<file path="src/rtl/adc_sample_averager_pkg.sv">
// Shared ADC definitions: default sample width, averager state encoding and the
// mean-shift helper used to turn an N-sample sum into a truncated mean.
package adc_sample_averager_pkg;

  localparam int ADC_DW = 12;

  typedef enum logic [1:0] {
    IDLE    = 2'd0,
    ACCUM   = 2'd1,
    PUBLISH = 2'd2
  } state_e;

  // Dividing by N = 2^LOG2_N is a plain right shift by LOG2_N.
  function automatic int mean_shift(input int log2_n);
    return log2_n;
  endfunction

endpackage

</file>
<file path="src/rtl/adc_sample_averager_avg_out_reg.sv">
// Valid/ready output holding register for averaged results. A published mean
// loads only when the slot is free or draining this cycle; otherwise it is dropped.
module avg_out_reg #(
  parameter int DW = 12
) (
  input  logic          clk,
  input  logic          nrst,
  input  logic          load_i,
  input  logic [DW-1:0] mean_i,
  input  logic          ready_i,
  input  logic          clr_ovr_i,
  output logic [DW-1:0] data_o,
  output logic          valid_o,
  output logic          ovr_o
);

  logic [DW-1:0] data_q, data_d;
  logic          valid_q, valid_d;
  logic          ovr_q, ovr_d;
  logic          xfer, accept, drop;

  assign xfer   = valid_q & ready_i;
  assign accept = load_i & (~valid_q | xfer);
  assign drop   = load_i & ~accept;

  always_comb begin
    data_d  = accept ? mean_i : data_q;
    valid_d = accept ? 1'b1 : (xfer ? 1'b0 : valid_q);
    // A drop in the same cycle as a clear must still be reported.
    ovr_d   = drop ? 1'b1 : (clr_ovr_i ? 1'b0 : ovr_q);
  end

  always_ff @(posedge clk or negedge nrst) begin
    if (!nrst) begin
      data_q  <= '0;
      valid_q <= 1'b0;
      ovr_q   <= 1'b0;
    end else begin
      data_q  <= data_d;
      valid_q <= valid_d;
      ovr_q   <= ovr_d;
    end
  end

  assign data_o  = data_q;
  assign valid_o = valid_q;
  assign ovr_o   = ovr_q;

endmodule

</file>
<file path="src/rtl/adc_sample_averager.sv">
// Accumulates 2^LOG2_N triggered ADC samples and publishes their truncated mean
// through a valid/ready port; aborts to IDLE whenever en or PLL lock drops.
module adc_sample_averager
  import adc_sample_averager_pkg::*;
#(
  parameter int DW     = ADC_DW,
  parameter int LOG2_N = 4
) (
  input  logic          clk,
  input  logic          nrst,
  input  logic          locked,
  input  logic          en,
  input  logic          trig,
  input  logic [DW-1:0] adc_data,
  output logic [DW-1:0] avg_data,
  output logic          avg_valid,
  input  logic          avg_ready,
  output logic          overrun,
  input  logic          clr_ovr,
  output logic          busy
);

  localparam int AW         = DW + LOG2_N;
  localparam int MEAN_SHIFT = mean_shift(LOG2_N);

  state_e            state_q, state_d;
  logic [AW-1:0]     acc_q, acc_d;
  logic [LOG2_N-1:0] cnt_q, cnt_d;
  logic              run, last, pub_load;
  logic [AW-1:0]     sample_ext;
  logic [DW-1:0]     mean;

  assign run        = en & locked;
  assign last       = (cnt_q == {LOG2_N{1'b1}});
  assign sample_ext = {{LOG2_N{1'b0}}, adc_data};
  assign mean       = acc_q[AW-1:MEAN_SHIFT];

  always_ff @(posedge clk or negedge nrst) begin
    if (!nrst) begin
      state_q <= IDLE;
      acc_q   <= '0;
      cnt_q   <= '0;
    end else begin
      state_q <= state_d;
      acc_q   <= acc_d;
      cnt_q   <= cnt_d;
    end
  end

  // Next state plus accumulator/counter update; abort outranks trig and publish.
  always_comb begin
    state_d = state_q;
    acc_d   = acc_q;
    cnt_d   = cnt_q;
    unique case (state_q)
      IDLE: begin
        acc_d = '0;
        cnt_d = '0;
        if (run) state_d = ACCUM;
      end
      ACCUM: begin
        if (!run) begin
          state_d = IDLE;
          acc_d   = '0;
          cnt_d   = '0;
        end else if (trig) begin
          acc_d = acc_q + sample_ext;
          cnt_d = cnt_q + 1'b1;
          if (last) state_d = PUBLISH;
        end
      end
      PUBLISH: begin
        if (!run) begin
          state_d = IDLE;
          acc_d   = '0;
          cnt_d   = '0;
        end else begin
          // A trig here is the first sample of the following block.
          state_d = ACCUM;
          acc_d   = trig ? sample_ext : '0;
          cnt_d   = trig ? LOG2_N'(1) : '0;
        end
      end
      default: begin
        state_d = IDLE;
        acc_d   = '0;
        cnt_d   = '0;
      end
    endcase
  end

  always_comb begin
    pub_load = (state_q == PUBLISH) && run;
    busy     = (state_q != IDLE);
  end

  avg_out_reg #(.DW(DW)) u_out (
    .clk       (clk),
    .nrst      (nrst),
    .load_i    (pub_load),
    .mean_i    (mean),
    .ready_i   (avg_ready),
    .clr_ovr_i (clr_ovr),
    .data_o    (avg_data),
    .valid_o   (avg_valid),
    .ovr_o     (overrun)
  );

endmodule

</file>
<file path="config.mk">
export PLATFORM = asap7
export DESIGN_NAME = adc_sample_averager
export DESIGN_NICKNAME = d
export VERILOG_FILES = /design/src/rtl/adc_sample_averager_pkg.sv /design/src/rtl/adc_sample_averager_avg_out_reg.sv /design/src/rtl/adc_sample_averager.sv
export SDC_FILE = /design/constraint.sdc
export NUM_CORES = 1
export LEC_CHECK = 0
export ABC_AREA = 1
export BUFFER_PORTS_ARGS = -buffer_cell BUFx4_ASAP7_75t_R
export CAP_MARGIN = 0
export CORE_UTILIZATION = 59
export CORNER = BC
export DETAILED_ROUTE_END_ITERATION = 12
export PLACE_DENSITY = 0.89
export SYNTH_ARGS = -nofsm -noshare
export SYNTH_HDL_FRONTEND = slang
export SYNTH_SLANG_ARGS = --single-unit
</file>
<file path="constraint.sdc">
# times in ps, capacitances in fF
create_clock -name clk -period 259 [get_ports clk]
set_input_delay 25.9 -clock clk [delete_from_list [all_inputs] [get_ports clk]]
set_output_delay 25.9 -clock clk [all_outputs]
set_load 5 [all_outputs]
</file>
<file path="asap7_excerpts/config.mk">
# From asap7/config.mk (excerpt)
# The design's config.mk overrides what is set with ?=.
export DONT_USE_CELLS          = *x1p*_ASAP7* *xp*_ASAP7*
export DONT_USE_CELLS          += SDF* ICG*
export IO_PLACER_H             ?= M4
export IO_PLACER_V             ?= M5
export MIN_ROUTING_LAYER       ?= M2
export MIN_CLK_ROUTING_LAYER   ?= M4
export MAX_ROUTING_LAYER       ?= M7
</file>
<file path="asap7_excerpts/tech.lef">
# From asap7/lef/asap7_tech_1x_201209.lef (excerpt)
LAYER M1
  TYPE ROUTING ;
  DIRECTION VERTICAL ;
  PITCH 0.036 ;
  WIDTH 0.018 ;
END M1
LAYER M2
  TYPE ROUTING ;
  DIRECTION HORIZONTAL ;
  WIDTH 0.018 ;
  PITCH 0.045 0.036 ;
END M2
LAYER M3
  TYPE ROUTING ;
  DIRECTION VERTICAL ;
  PITCH 0.036 ;
  WIDTH 0.018 ;
END M3
LAYER M4
  TYPE ROUTING ;
  DIRECTION HORIZONTAL ;
  PITCH 0.048 ;
  WIDTH 0.024 ;
END M4
LAYER M5
  TYPE ROUTING ;
  DIRECTION VERTICAL ;
  PITCH 0.048 ;
  WIDTH 0.024 ;
END M5
LAYER M6
  TYPE ROUTING ;
  DIRECTION HORIZONTAL ;
  PITCH 0.064 ;
  WIDTH 0.032 ;
END M6
LAYER M7
  TYPE ROUTING ;
  DIRECTION VERTICAL ;
  PITCH 0.064 ;
  WIDTH 0.032 ;
  TYPE ROUTING ;
  DIRECTION VERTICAL ;
END M7
# From asap7/lef/asap7sc7p5t_28_R_1x_220121a.lef (excerpt)
SITE asap7sc7p5t
  CLASS CORE ;
  SIZE 0.054 BY 0.270 ;
END asap7sc7p5t
</file>
<file path="asap7_excerpts/setRC.tcl">
# From asap7/setRC.tcl (excerpt)
# Resistance in kohm and capacitance in fF, per um of wire. Final timing uses extracted values instead.
set_layer_rc -layer M2 -resistance 4.62311E-02 -capacitance 1.84542E-01
set_layer_rc -layer M3 -resistance 3.63251E-02 -capacitance 1.53955E-01
set_layer_rc -layer M4 -resistance 2.03083E-02 -capacitance 1.89434E-01
set_layer_rc -layer M5 -resistance 1.93005E-02 -capacitance 1.71593E-01
set_layer_rc -layer M6 -resistance 1.18619E-02 -capacitance 1.76146E-01
set_layer_rc -layer M7 -resistance 1.25311E-02 -capacitance 1.47030E-01
set_wire_rc -signal -resistance 3.23151E-02 -capacitance 1.73323E-01
set_wire_rc -clock -resistance 5.13971E-02 -capacitance 1.44549E-01
</file>
<file path="asap7_excerpts/cells.lib">
/* Excerpt of the cell library that the flow read, with its values unchanged. It holds, for a
   selection of cell families, the type with the most total area after synthesis (run 1). It also
   covers part of the worst setup path after layout (run 1). Some of that path's arcs have their
   delay table, with only the index points near the path's slews and loads. Where several tables fit
   an arc's edges, the slowest sets its delay; tables that set no delay on this path are left out.
   Further tables are examples, with their first few index points only. All files have the units and
   conditions of the first. Other cells, attributes and tables are omitted. */
/* asap7/lib/NLDM/asap7sc7p5t_AO_RVT_FF_nldm_211120.lib.gz */
library (asap7sc7p5t_AO_RVT_FF_nldm_211120) {
  delay_model : table_lookup;
  capacitive_load_unit (1,ff);
  leakage_power_unit : "1pW";
  time_unit : "1ps";
  voltage_unit : "1V";
  input_threshold_pct_fall : 50;
  input_threshold_pct_rise : 50;
  nom_temperature : 0;
  nom_voltage : 0.77;
  output_threshold_pct_fall : 50;
  output_threshold_pct_rise : 50;
  slew_lower_threshold_pct_fall : 10;
  slew_lower_threshold_pct_rise : 10;
  slew_upper_threshold_pct_fall : 90;
  slew_upper_threshold_pct_rise : 90;
  operating_conditions (PVT_0P77V_0C) {
    process : 1;
    temperature : 0;
    voltage : 0.77;
  }
  lu_table_template (delay_template_7x7_x1) {
    variable_1 : input_net_transition;
    variable_2 : total_output_net_capacitance;
  }
  cell (AO21x1_ASAP7_75t_R) {
    area : 0.08748;
    leakage_power () {
      value : 82.0151;
    }
    pin (Y) {
      direction : output;
      function : "(A1 * A2) + (B)";
    }
    pin (A1) {
      direction : input;
      capacitance : 0.620008;
    }
    pin (A2) {
      direction : input;
      capacitance : 0.634173;
    }
    pin (B) {
      direction : input;
      capacitance : 0.634463;
    }
  }
  cell (AO221x1_ASAP7_75t_R) {
    area : 0.1458;
    pin (Y) {
      direction : output;
      function : "(A1 * A2) + (B1 * B2) + (C)";
      timing () {
        related_pin : "A2";
        timing_sense : positive_unate;
        timing_type : combinational;
        when : "(A1 * !B1 * !B2 * !C)";
        cell_rise (delay_template_7x7_x1) {
          index_1 ("80, 160");
          index_2 ("0.72, 1.44, 2.88");
          values ( \
            "31.0109, 33.6694, 38.1876", \
            "38.1722, 40.9782, 45.5998" \
          );
        }
      }
    }
    pin (A1) {
      direction : input;
      capacitance : 0.524398;
    }
    pin (A2) {
      direction : input;
      capacitance : 0.490212;
    }
    pin (B1) {
      direction : input;
      capacitance : 0.570435;
    }
    pin (B2) {
      direction : input;
      capacitance : 0.537586;
    }
    pin (C) {
      direction : input;
      capacitance : 0.534412;
    }
  }
}
/* asap7/lib/NLDM/asap7sc7p5t_INVBUF_RVT_FF_nldm_220122.lib.gz */
library (asap7sc7p5t_INVBUF_RVT_FF_nldm_211120) {
  lu_table_template (delay_template_7x7_x1) {
    variable_1 : input_net_transition;
    variable_2 : total_output_net_capacitance;
  }
  cell (INVx1_ASAP7_75t_R) {
    area : 0.04374;
    leakage_power () {
      value : 32.6162;
    }
    pin (Y) {
      direction : output;
      function : "!A";
      timing () {
        related_pin : "A";
        timing_sense : negative_unate;
        timing_type : combinational;
        cell_rise (delay_template_7x7_x1) {
          index_1 ("10, 20, 40");
          index_2 ("1.44, 2.88, 5.76, 11.52, 23.04");
          values ( \
            "8.77241, 12.5882, 20.1878, 35.2695, 65.3812", \
            "11.5546, 16.0743, 23.6779, 38.7117, 68.7532", \
            "15.3862, 21.4407, 30.6086, 45.8807, 76.0423" \
          );
        }
      }
    }
    pin (A) {
      direction : input;
      capacitance : 0.683716;
    }
  }
}
/* asap7/lib/NLDM/asap7sc7p5t_OA_RVT_FF_nldm_211120.lib.gz */
library (asap7sc7p5t_OA_RVT_FF_nldm_211120) {
  power_lut_template (power_template_7x7_x1) {
    variable_1 : input_transition_time;
    variable_2 : total_output_net_capacitance;
  }
  cell (OAI21x1_ASAP7_75t_R) {
    area : 0.11664;
    leakage_power () {
      value : 91.5746;
    }
    pin (Y) {
      direction : output;
      function : "(!A1 * !A2) + (!B)";
      internal_power () {
        related_pin : "B";
        when : "(!A1 * A2)";
        rise_power (power_template_7x7_x1) {
          index_1 ("5, 10, 20");
          index_2 ("0.72, 1.44, 2.88");
          values ( \
            "0.448331, 0.457, 0.469057", \
            "0.437945, 0.443176, 0.454229", \
            "0.438069, 0.442039, 0.446175" \
          );
        }
      }
    }
    pin (A1) {
      direction : input;
      capacitance : 1.23921;
    }
    pin (A2) {
      direction : input;
      capacitance : 1.07892;
    }
    pin (B) {
      direction : input;
      capacitance : 1.37889;
    }
  }
}
/* asap7/lib/NLDM/asap7sc7p5t_SIMPLE_RVT_FF_nldm_211120.lib.gz */
library (asap7sc7p5t_SIMPLE_RVT_FF_nldm_250407) {
  lu_table_template (delay_template_7x7) {
    variable_1 : input_net_transition;
    variable_2 : total_output_net_capacitance;
  }
  cell (AND3x1_ASAP7_75t_R) {
    area : 0.08748;
    pin (Y) {
      direction : output;
      function : "(A * B * C)";
      timing () {
        related_pin : "C";
        timing_sense : positive_unate;
        timing_type : combinational;
        cell_rise (delay_template_7x7) {
          index_1 ("10, 20, 40");
          index_2 ("1.44, 2.88, 5.76, 11.52");
          values ( \
            "20.4043, 24.8589, 32.8505, 48.1122", \
            "21.6116, 26.0782, 34.0846, 49.3432", \
            "23.4116, 27.9541, 36.0842, 51.4143" \
          );
        }
      }
    }
    pin (A) {
      direction : input;
      capacitance : 0.653322;
    }
    pin (B) {
      direction : input;
      capacitance : 0.612447;
    }
    pin (C) {
      direction : input;
      capacitance : 0.645417;
    }
  }
  cell (NAND2x1_ASAP7_75t_R) {
    area : 0.08748;
    pin (Y) {
      direction : output;
      function : "(!A) + (!B)";
      timing () {
        related_pin : "B";
        timing_sense : negative_unate;
        timing_type : combinational;
        cell_fall (delay_template_7x7) {
          index_1 ("20, 40, 80");
          index_2 ("2.88, 5.76, 11.52, 23.04");
          values ( \
            "13.8238, 19.9753, 31.6101, 54.7895", \
            "17.3905, 25.3686, 37.7962, 60.9974", \
            "21.5665, 32.2384, 48.427, 73.4517" \
          );
        }
      }
    }
    pin (A) {
      direction : input;
      capacitance : 1.07898;
    }
    pin (B) {
      direction : input;
      capacitance : 1.08055;
    }
  }
  cell (NOR2x1_ASAP7_75t_R) {
    area : 0.08748;
    cell_leakage_power : 45.8729;
    leakage_power () {
      value : 45.8729;
    }
    pin (Y) {
      direction : output;
      function : "(!A * !B)";
    }
    pin (A) {
      direction : input;
      capacitance : 1.08944;
    }
    pin (B) {
      direction : input;
      capacitance : 1.10419;
    }
  }
}
/* asap7/lib/NLDM/asap7sc7p5t_SEQ_RVT_FF_nldm_220123.lib */
library (asap7sc7p5t_SEQ_RVT_FF_nldm_220123) {
  lu_table_template (delay_template_7x7) {
    variable_1 : input_net_transition;
    variable_2 : total_output_net_capacitance;
  }
  power_lut_template (passive_power_template_7x1) {
    variable_1 : input_transition_time;
  }
  cell (DFFASRHQNx1_ASAP7_75t_R) {
    area : 0.37908;
    leakage_power () {
      value : 190.671;
    }
    pin (QN) {
      direction : output;
      function : "IQN";
      timing () {
        related_pin : "CLK";
        timing_sense : non_unate;
        timing_type : rising_edge;
        cell_fall (delay_template_7x7) {
          index_1 ("20, 40");
          index_2 ("1.44, 2.88");
          values ( \
            "44.7739, 51.0991", \
            "48.9207, 55.2367" \
          );
        }
      }
    }
    pin (CLK) {
      direction : input;
      capacitance : 0.503152;
      internal_power () {
        when : "(!D * !RESETN * !SETN * !QN)";
        rise_power (passive_power_template_7x1) {
          index_1 ("5, 10, 20");
          values ( \
            "0.3345, 0.32966, 0.324972" \
          );
        }
      }
    }
    pin (D) {
      direction : input;
      capacitance : 0.623429;
    }
    pin (RESETN) {
      direction : input;
      capacitance : 0.802909;
    }
    pin (SETN) {
      direction : input;
      capacitance : 1.16446;
    }
    ff (IQN,IQNN) {
      clear : "!SETN";
      clocked_on : "CLK";
      next_state : "!D";
      preset : "!RESETN";
    }
  }
}
</file>
# Word level (Yosys, flattened, before mapping)
# Cells that the tools add are included.
# W data, S select, Z words.
# classes
muxes	20
bitwise	7
n_reduce_logical	6
n_addsub	2
eq_ne	6
# ops
operator	n
$mux W16	2
$pmux W16 S2	1
$mux W12	2
$add A16 B12 Y16	1
$mux W2	4
$mux W4	2
$pmux W4 S2	1
$mux W1	7
$ne A3 B3 Y1 const B	2
$pmux W2 S3	1
$reduce_bool A2 Y1	3
$add A4 B1 Y4 const B	1
$and A1 B1 Y1	4
$eq A4 B4 Y1 const B	1
$reduce_and A3 Y1	1
$eq A2 B1 Y1 const B	1
$eq A2 B2 Y1 const B	1
$logic_not A2 Y1	1
$ne A2 B2 Y1 const B	1
$not A1 Y1	2
$logic_and A1 B1 Y1	1
$or A1 B1 Y1	1
# word_totals
register_bits	36
inputBits	19
wordCells	47
out_inout_bits	15

# Longest topological paths before layout
# Gate-level depths: netlist (run 1).
# logic_depth
word_depth	6
depth_mapped	10
depth_no_buf	10

# Hierarchy
# A second synthesis (run 1) with hierarchy kept.
# unflattened
hier_cells	305
hier_area_um2	39.322
# modules_own_cells
module	cells_per_inst	n_inst	seq_area_each_um2	area_each_um2
adc_sample_averager	231	1	8.340	27.979
avg_out_reg	74	1	5.307	11.343

# Worst setup path after synthesis (run 1)
# OpenSTA, ideal clock, no wires.
# synth_path
path_kind	reg-to-reg
from	reg acc_q[1]
to	reg acc_q[13]
period_less_slack_ps	190.0
stages_incl_launch_ff	9
required_ps	244.2
path_slack_ps	69.0
setup_time_ps	14.8
path_buffers	0
arrival_time_ps	175.2
path_cell_list	DFFASRHQNx1 XNOR2x1 NAND2x2 OAI21x1 AOI21x1 OAI21x1 INVx1 OA21x2 NOR2x2
# synth_between
elab_chain_len	4
# synth_lines
item	line	text
from (decl)	adc_sample_averager.sv:27	logic [AW-1:0] acc_q, acc_d;
from (signal assigned)	adc_sample_averager.sv:41	acc_q <= '0;
from (signal assigned)	adc_sample_averager.sv:45	acc_q <= acc_d;
$add A16 B12 Y16	adc_sample_averager.sv:67	acc_d = acc_q + sample_ext;
$mux W16	adc_sample_averager.sv:66	end else if (trig) begin
$mux W16	adc_sample_averager.sv:62	if (!run) begin
$pmux W16 S2	adc_sample_averager.sv:55	unique case (state_q)
# No other way between the ends. The select of a mux whose other input is x is not followed.
# A chain may end at the register's enable or synchronous reset.

# Final worst setup path (run 1)
# layout_path
from	reg state_q[0]
to	reg acc_q[1]
# layout_between
elab_chain_len	2
word_cells_on_any_way	4
classes_between	eq/ne: 3; mux: 1
# layout_lines
item	line	text
from (decl)	adc_sample_averager.sv:26	state_e state_q, state_d;
from (signal assigned)	adc_sample_averager.sv:44	state_q <= state_d;
$eq A2 B2 Y1 or $eq A2 B1 Y1 (tied branches)	adc_sample_averager.sv:55	
$pmux W16 S2 or $ne A3 B3 Y1 (tied branches)	-	
# Parallel ways exist; a longest one is shown, timed or not.

# Use of the excerpt's cells after synthesis (run 1)
# synth_cell_usage
cell_type	n	total_area_um2
DFFASRHQNx1	36	13.647
OAI21x1	25	2.916
NOR2x1	33	2.887
INVx1	64	2.799
AO21x1	27	2.362
NAND2x1	23	2.012
AND3x1	7	0.612
AO221x1	1	0.146
types not in the excerpt (22)	85	9.987
total	301	37.369

# Cell delays on the worst setup path of the routed design (run 1)
# Extracted parasitics: loads include the wires, and delays are computed at the effective capacitance, not at the whole load.
# layout_path_start
path_kind	reg-to-reg
launch_clock_arrival_ps	39.8
# layout_path_arcs
cell_type	pins	edge_in_out	input_wire_delay_ps	input_transition_ps	fanout	load_cap_fF	arc_delay_ps	t_out_ps
DFFASRHQNx1	CLK to QN	rise to fall	0.0	27.6	3	2.64	51.5	91.4
INVx1	A to Y	fall to rise	0.2	26.0	2	1.47	12.8	104.3
AND3x1	C to Y	rise to rise	0.1	15.5	6	5.40	32.1	136.6
NAND2x1	B to Y	rise to fall	0.6	37.3	7	6.09	25.0	162.2
INVx1	A to Y	fall to rise	0.8	37.4	11	14.28	51.1	214.1
AO221x1	A2 to Y	rise to rise	1.1	93.0	1	0.66	31.9	247.2
# layout_path_end
arrival_time_ps	247.2
required_ps	286.4
path_slack_ps	39.1

==> summary.md, run 1 <==
| Metric | Value |
|---|---|
| Max-slew headroom | `70.8%` |
| Status | `completed` |
| Power Density | `8290 nW/µm²` |
| Synth Flop Type | `DFFASRHQNx1` |
| Most frequent cells in the layout | `64 x INVx1, 36 x DFFASRHQNx1, 36 x TIEHIx1, 33 x NOR2x1, 33 x BUFx4` |
| Latest clock arrival within the worst-skew pair | `40 ps` |
| Fin crit share | `84.9%` |
| Hold path start | `adc_data[7]` |
| Die Ht | `9.96 µm` |
| Post-synthesis compound-gate area fraction | `26.6%` |
| TNS Setup | `0 ps` |
| Num rows | `29` |
| IO Pins | `34` |
| R2R Setup Slk | `39 ps` |
| H-tree depth | `2` |
| Crit-path slowest cell | `DFFASRHQNx1` |
| Worst-Margin Slew | `93.3 ps` |
| Post-synthesis adder-cell area fraction | `0%` |
| Type of the worst setup path | `register to register` |
| Die width | `9.96 µm` |
| Post-synth top area cell | `DFFASRHQNx1` |
| Fillers | `360` |
| CP max FO | `11` |
| Die area | `99.2 µm²` |
| MaxCap Viol Count | `0` |
| RR Startpoint | `state_q[0]$_DFFE_PN0P_` |
| Syn Area/Cell | `0.124 µm²` |
| Starting DRT DRC Count | `78` |
| Avg Vias per Cell | `6.20` |
| Worst reg2reg endpoint | `acc_q[1]$_DFFE_PN0P_` |
| Vias after detailed routing | `2,674` |
| Ys async rst share | `100%` |
| Area of the multi-input gates | `20.1 µm²` |
| XOR/XNOR Fraction of Synth Area | `4.76%` |
| Area contributors post-synth | `DFFASRHQNx1 37%, OAI21x1 7.8%, NOR2x1 7.7%` |
| Post-DP HPWL | `496 µm` |
| Commonest non-fill, non-tap cell in the layout | `INVx1` |
| Sequential share of the synthesized area | `36.5%` |
| Clk_skew | `4.57 ps` |
| Worst Reg-to-Reg Cells | `5` |
| # port buffers | `33` |
| Largest family of logic cells by synthesized area | `compound AO/OA/AOI/OAI gates` |
| Fin nets | `391` |
| Cts bufs inserted | `5` |
| CP arrival | `247 ps` |
| Buf/Inv on CP | `2` |
| Clk root buf | `BUFx2` |
| Worst Hold Class | `primary input to register` |
| Final Max Tran Viols | `0` |
| Synth top area share | `36.5%` |
| Max incr delay on CP | `52 ps` |
| Simple-gate share of the synthesized area | `22.4%` |
| Clk slew on worst S/H paths | `29 ps` |
| Post-synthesis cell area | `37.4 µm²` |
| Critical Path Source Type | `register` |
| Initial Util | `60.5%` |
| Unique masters post-synth | `30` |
| Inst Count DP | `421` |
| First-pass GRT wire length | `1.08 mm` |
| Fmax | `4550 MHz` |
| Crit path depth | `5` |
| CP Data Required Time | `286 ps` |
| Clock Sinks | `36` |
| Area delta synth->final | `18.6%` |
| Clock Tree Buf Depth | `2` |
| Non-filler cells, final | `431` |
| Antenna Nets Post-Route | `0` |
| Total grt overflow | `0` |
| Crit path capture | `acc_q[1]$_DFFE_PN0P_` |
| Diodes inserted | `0` |
| Total power | `0.368 mW` |
| Share of cells above drive strength 1 | `23.3%` |
| CP Capture Type | `register` |
| CTS tree | `built` |
| Cells after Synth | `301` |
| Largest net degree at the start of global routing | `37` |
| Final setup vio count | `0` |
| WL final | `636 µm` |
| Leak pwr | `25.6 nW` |
| Endpoints failing hold | `0` |
| DRC | `0` |
| Worst setup path startpoint | `state_q[0]$_DFFE_PN0P_` |
| Per-cell routed wire length | `1.48 µm` |
| RSZ-0062 raised after global routing | `false` |
| Tmin final | `220 ps` |
| CP Cell Sequence | `INVx1 -> AND3x1 -> NAND2x1 -> INVx1 -> AO221x1` |
| Crit path max-delay family | `buffers and inverters` |
| Cell mode on critical path | `INVx1` |
| YS warnings | `1` |
| Sequential Area | `13.6 µm²` |
| Vias in the first global route | `2,471` |
| Peak supply drop | `0.00286 V` |
| Post-Route Utilization | `71.8%` |
| Synth Register Bits | `36` |
| Total GRT Usage | `8.44%` |
| Core area | `61.7 µm²` |
| Final GP Congestion | `0.520` |
| First-pass DRT Iterations | `2` |
## routing by layer
metal	routed length [µm]	track usage [%]
M2	227	18.8
M3	308	17.2
M4	76	2.19
M5	24	2.76
M6	0	0
M7	0	0
## worst min-delay path by stage
stage                              end  slack (ps)  cells after the start
6_report          acc_q[7]$_DFFE_PN0P_           1                      3
3_5_place_dp   u_out.ovr_o$_DFFE_PN0P_          39                      1
4_1_cts          acc_q[11]$_DFFE_PN0P_           1                      3
2_1_floorplan     acc_q[0]$_DFFE_PN0P_           9                      0
3_3_place_gp   u_out.ovr_o$_DFFE_PN0P_          39                      1
5_1_grt        u_out.ovr_o$_DFFE_PN0P_         0.1                      3
## power by group
part           total (mW)  internal (mW)  switching, mW
Sequential          0.145          0.141        0.00412
Combinational      0.0864         0.0357         0.0507
Clock               0.136         0.0570         0.0789
Total               0.368          0.234          0.134
## area by class of cell
type	count	share of cell area (%)
multi-input combinational	190	45.3
clock inverter	2	0.362
tap	58	3.82
tie	36	3.55
clock buffer	6	1.35
inverter	67	6.74
sequential	36	30.8
timing repair buffer	36	8.13
## tightest hold or removal path, stage by stage
cell and delay, ps:
BUFx4 17, AOI22x1 8, OAI21x1 6
## flip-flops by register name, summed over array words and instances (netlist names)
name           cells
u_out.valid_o      1
acc_q             16
u_out.data_o      12
cnt_q              4
u_out.ovr_o        1
state_q            2
## synth_stat cells (2+ instances only)
library cell / n
AOI22x1: 7
XNOR2x2: 7
XOR2x2: 3
NAND2x1: 23
BUFx2: 3
NAND3x1: 2
OAI21x1: 25
BUFx3: 3
AND3x1: 7
INVx1: 64
AND2x2: 12
NOR2x1: 33
AO32x1: 6
OA21x2: 9
NOR2x2: 2
AO21x1: 27
AND2x4: 2
INVx2: 2
NAND2x2: 4
DFFASRHQNx1: 36
AOI21x1: 15
## cell families (layout without fill, tap and decap cells)
logic type / Yosys count / count (layout)
compound gates: 91 / 91
xor+xnor: 11 / 11
buf+inv: 74 / 111
flops: 36 / 36
other cells: 1 / 36
simple gates: 88 / 88
## metrics by stage
stage / setup WS, ps / hold slack [ps] / instance area [µm²]
after CTS: 37.4 / 1.50 / 44.3
after detailed placement: 42.7 / 39.2 / 43.4
final: 39.1 / 1.46 / 44.3
after global routing: 29.1 / 0.124 / 44.3
after floorplan: 69.0 / 9.00 / 38.9
after global placement: 45.9 / 39.3 / 43.4
## what timing repair did
| action | in CTS | in global routing |
|---|---|---|
| hold endpoints to repair | 36 | 1 |
| hold buffers | 1 | 1 |
| setup buffers | 0 | 0 |
| resized for setup | 0 | 0 |
(Power assumes the default switching activity.)
==> inputs of run 2 (changes only) <==
ABC_AREA = 0   (was 1)
clock period = 210 ps   (was 259 ps; I/O delays follow)
==> run 2 against run 1 <==
Against the previous run: the flow now finishes with violations (setup timing); final cell count down 6.7%; synthesized area down 5.5%; die area down 4.4%; maximum frequency up 2.0%; setup slack worse by 45 ps; critical path depth up 2; wire length down 0.79%; clock-buffer cell count up 1; worst hold slack better by 0.59 ps; combinational power up 8.9%; non-clock buffer count up 19; sequential power up 3%; critical path type unchanged; largest cell class unchanged.
==> summary.md, run 2 <==
| Metric | Value |
|---|---|
| Status | `finished with violations` |
| Failing checks | `setup timing` |
| Fmax | `4640 MHz (+2.0%)` |
| Max-slew headroom | `77.6% (+6.7 points)` |
| Max incr delay on CP | `56 ps (+5 ps)` |
| Largest net degree at the start of global routing | `37 (unchanged)` |
| Vias after detailed routing | `2,608 (-2.5%)` |
| Synth Register Bits | `36 (unchanged)` |
| Most frequent cells in the layout | `38 x INVx1, 36 x DFFASRHQNx1, 36 x TIEHIx1, 33 x BUFx4, 21 x NAND2x1` |
| Vias in the first global route | `2,494 (+0.93%)` |
| Commonest non-fill, non-tap cell in the layout | `INVx1` |
| Post_cts resized | `0 (unchanged)` |
| Clock Tree Buf Depth | `2 (unchanged)` |
| Share of cells above drive strength 1 | `40.8% (+17 points)` |
| H-tree depth | `2 (unchanged)` |
| M4 WL | `60 µm (-21%)` |
| Top cells by count, synth | `38 x INVx1, 36 x DFFASRHQNx1, 21 x NAND2x1` |
| R2R Setup Slk | `-5 ps (-45 ps)` |
| DR top layer | `M5` |
| Fin crit share | `103% (+18 points)` |
| Num rows | `28 (-3.4%)` |
| Final Max Tran Viols | `0 (unchanged)` |
| CP Capture Type | `register` |
| Unique masters post-synth | `37 (+23%)` |
| Crit-path slowest cell | `DFFASRHQNx1` |
| Type of the worst setup path | `register to register` |
| Most frequent cell after synthesis | `INVx1` |
| Clk_skew | `3.62 ps (-0.940 ps)` |
| YS warnings | `1 (unchanged)` |
| Final GP Congestion | `0.532 (+2.5%)` |
| Max FFs per register | `16 (unchanged)` |
| CP arrival | `241 ps (-6 ps)` |
| # port buffers | `33 (unchanged)` |
| Most flops, register | `acc_q` |
| Area delta synth->final | `24.4%` |
| Cell mode on critical path | `AO221x1` |
| Sequential share of the synthesized area | `38.6% (+2.1 points)` |
| Worst reg2reg endpoint | `acc_q[11]$_DFFE_PN0P_` |
| Die area | `94.8 µm² (-4.4%)` |
| First-pass GRT wire length | `1.05 mm (-2.7%)` |
| Die Ht | `9.74 µm (-2.2%)` |
| Clock Sinks | `36 (unchanged)` |
| Crit path depth | `7 (+2)` |
| Area contributors post-synth | `DFFASRHQNx1 39%, XNOR2x2 6.8%, NAND2x1 5.2%` |
| Diodes inserted | `0 (unchanged)` |
| Crit path max-delay family | `compound AO/OA/AOI/OAI gates` |
| Buf/Inv on CP | `0 (-2)` |
| Total grt overflow | `0 (unchanged)` |
| Tmin final | `215 ps (-4.40 ps)` |
| Latest clock arrival within the worst-skew pair | `38 ps (-2 ps)` |
| Endpoints failing hold | `0 (unchanged)` |
| Clk root buf | `BUFx2` |
| Die width | `9.74 µm (-2.2%)` |
| CTS tree | `built` |
| Peak supply drop | `0.00269 V (-6.1%)` |
| Clk slew on worst S/H paths | `23 ps (-6 ps)` |
| CP Data Required Time | `236 ps (-51 ps)` |
| Design area | `44.0 µm² (-0.82%)` |
| RSZ-0062 raised after global routing | `true` |
| Total power | `0.396 mW (+7.6%)` |
| IO Pins | `34 (unchanged)` |
| Leak pwr | `27.1 nW (+5.6%)` |
| Synth Flop Type | `DFFASRHQNx1` |
| Crit path capture | `acc_q[11]$_DFFE_PN0P_` |
| RR Startpoint | `acc_q[4]$_DFFE_PN0P_` |
| Cells after Synth | `257 (-15%)` |
| Syn Area/Cell | `0.137 µm² (+11%)` |
| Antenna Nets Post-Route | `0 (unchanged)` |
| Initial Util | `60.9% (+0.41 points)` |
| CP max FO | `6 (-5)` |
| Synth top area share | `38.6% (+2.1 points)` |
| Cts bufs inserted | `5 (unchanged)` |
| Avg Vias per Cell | `6.49 (+4.6%)` |
| Total GRT Usage | `8.31% (-0.13 points)` |
| DRC | `0 (unchanged)` |
| Core area | `58.0 µm² (-6.1%)` |
| Post-synth top area cell | `DFFASRHQNx1` |
| CP Cell Sequence | `OR2x2 -> AO221x1 -> AO221x1 -> AOI21x1 -> OA211x2 -> OA22x2 -> OR3x2` |
| PnR worst setup slack | `-5.47 ps (-44.6 ps)` |
| WL final | `631 µm (-0.79%)` |
| Critical Path Source Type | `register` |
| DRT M2 WL | `236 µm (+4.0%)` |
| MaxCap Viol Count | `0 (unchanged)` |
| Fillers | `292 (-19%)` |
| Worst Reg-to-Reg Cells | `7 (+2)` |
| Ys async rst share | `100% (unchanged)` |
| Per-cell routed wire length | `1.57 µm (+6.4%)` |
| Routed length on M3 | `318 µm (+3.2%)` |
| Post-Route Utilization | `75.8% (+4.0 points)` |
| Worst setup path startpoint | `acc_q[4]$_DFFE_PN0P_` |
| Post-synthesis cell area | `35.3 µm² (-5.5%)` |
| Post-DP HPWL | `490 µm (-1.1%)` |
| Power Density | `9000 nW/µm² (+8.5%)` |
| Worst-Margin Slew | `71.8 ps (-21.5 ps)` |
| Final setup vio count | `7 (+7)` |
| Fin nets | `365 (-6.6%)` |
| First-pass DRT Iterations | `4 (+2)` |
| Worst Hold Class | `primary input to register` |
| Starting DRT DRC Count | `43 (-45%)` |
| DP Area | `43.1 µm² (-0.84%)` |
run 2: cell types whose count changed after synthesis, sizes merged, moves of 7 or more:
cell / change
INV: -28
AOI21: -10
AO221: +7
NOR2: -31
OA21: +7
AO21: -10
OA211: +8
OR2: +7
OAI21: -18
XNOR2: +7
run 2: what timing repair did:
action                                  in CTS  in global routing
setup buffers                                0                  1
pin swaps                                    9                  5
endpoints found under the setup margin       6                  9
hold buffers                                 2                  0
endpoints found under the hold margin       37                  0
gates cloned                                 0                  0
run 2: per-layer routing:
layer,GRT usage [%],vias to the layer above
M1,-,1034
M2,18.2,1421
M3,17.2,136
M4,2.57,17
M5,2.37,0
M6,0,0
M7,0,-
run 2: worst min path at each step:
stage,from,endpoint,slack (ps),cells past startpoint
after global routing,adc_data[1],acc_q[1]$_DFFE_PN0P_,0.07,2
after global placement,nrst,acc_q[4]$_DFFE_PN0P_,34,1
after floorplan,nrst,acc_q[0]$_DFFE_PN0P_,4,0
final,adc_data[1],acc_q[1]$_DFFE_PN0P_,2,2
after detailed placement,nrst,acc_q[4]$_DFFE_PN0P_,34,1
after CTS,adc_data[1],acc_q[1]$_DFFE_PN0P_,1,2
run 2: final cells by class:
class / count / area, µm² / share of cell area [%]
tap: 56 / 1.63 / 3.71
tie: 36 / 1.57 / 3.58
multi-input combinational: 173 / 19.3 / 43.8
sequential: 36 / 13.6 / 31.0
inverter: 39 / 1.72 / 3.91
timing repair buffer: 55 / 5.44 / 12.4
clock buffer: 7 / 0.671 / 1.53
run 2: through the flow:
stage / TNS [ps] / setup WS, ps / instances / hold slack [ps]
after CTS: -21.5 / -6.08 / 401 / 1.14
after floorplan: 0 / 1.53 / 292 / 4.10
after global routing: -61.0 / -10.7 / 402 / 0.0693
after global placement: -1.22 / -1.22 / 392 / 34.4
after detailed placement: -7.94 / -3.61 / 392 / 34.5
final: -20.7 / -5.47 / 402 / 2.05
run 2: cells by family (layout without fill, tap and decap cells):
group | Yosys count | count (layout) | synth area share, %
and+or+nand+nor | 67 | 67 | 17.3
xor gates and xnor gates | 20 | 20 | 9.12
DFF | 36 | 36 | 38.6
adders and majority gates | 6 | 6 | 2.23
AOI/OAI and AO/OA | 80 | 80 | 25.9
other | 1 | 36 | 0.124
buffers and inverters | 47 | 101 | 6.69
run 2: worst reg2reg max path, stage by stage, from the launching register on:
cell         delay [ps]
DFFASRHQNx1          56
OR2x2                22
AO221x1              19
AO221x1              26
AOI21x1              23
OA211x2              29
OA22x2               17
OR3x2                11
run 2: power breakdown:
part           switching, mW  internal (mW)  total (mW)  leakage, nW
clock network         0.0825         0.0703       0.153        0.489
logic                 0.0490         0.0451      0.0941         23.0
registers            0.00213          0.147       0.149         3.61
total                  0.134          0.262       0.396         27.1
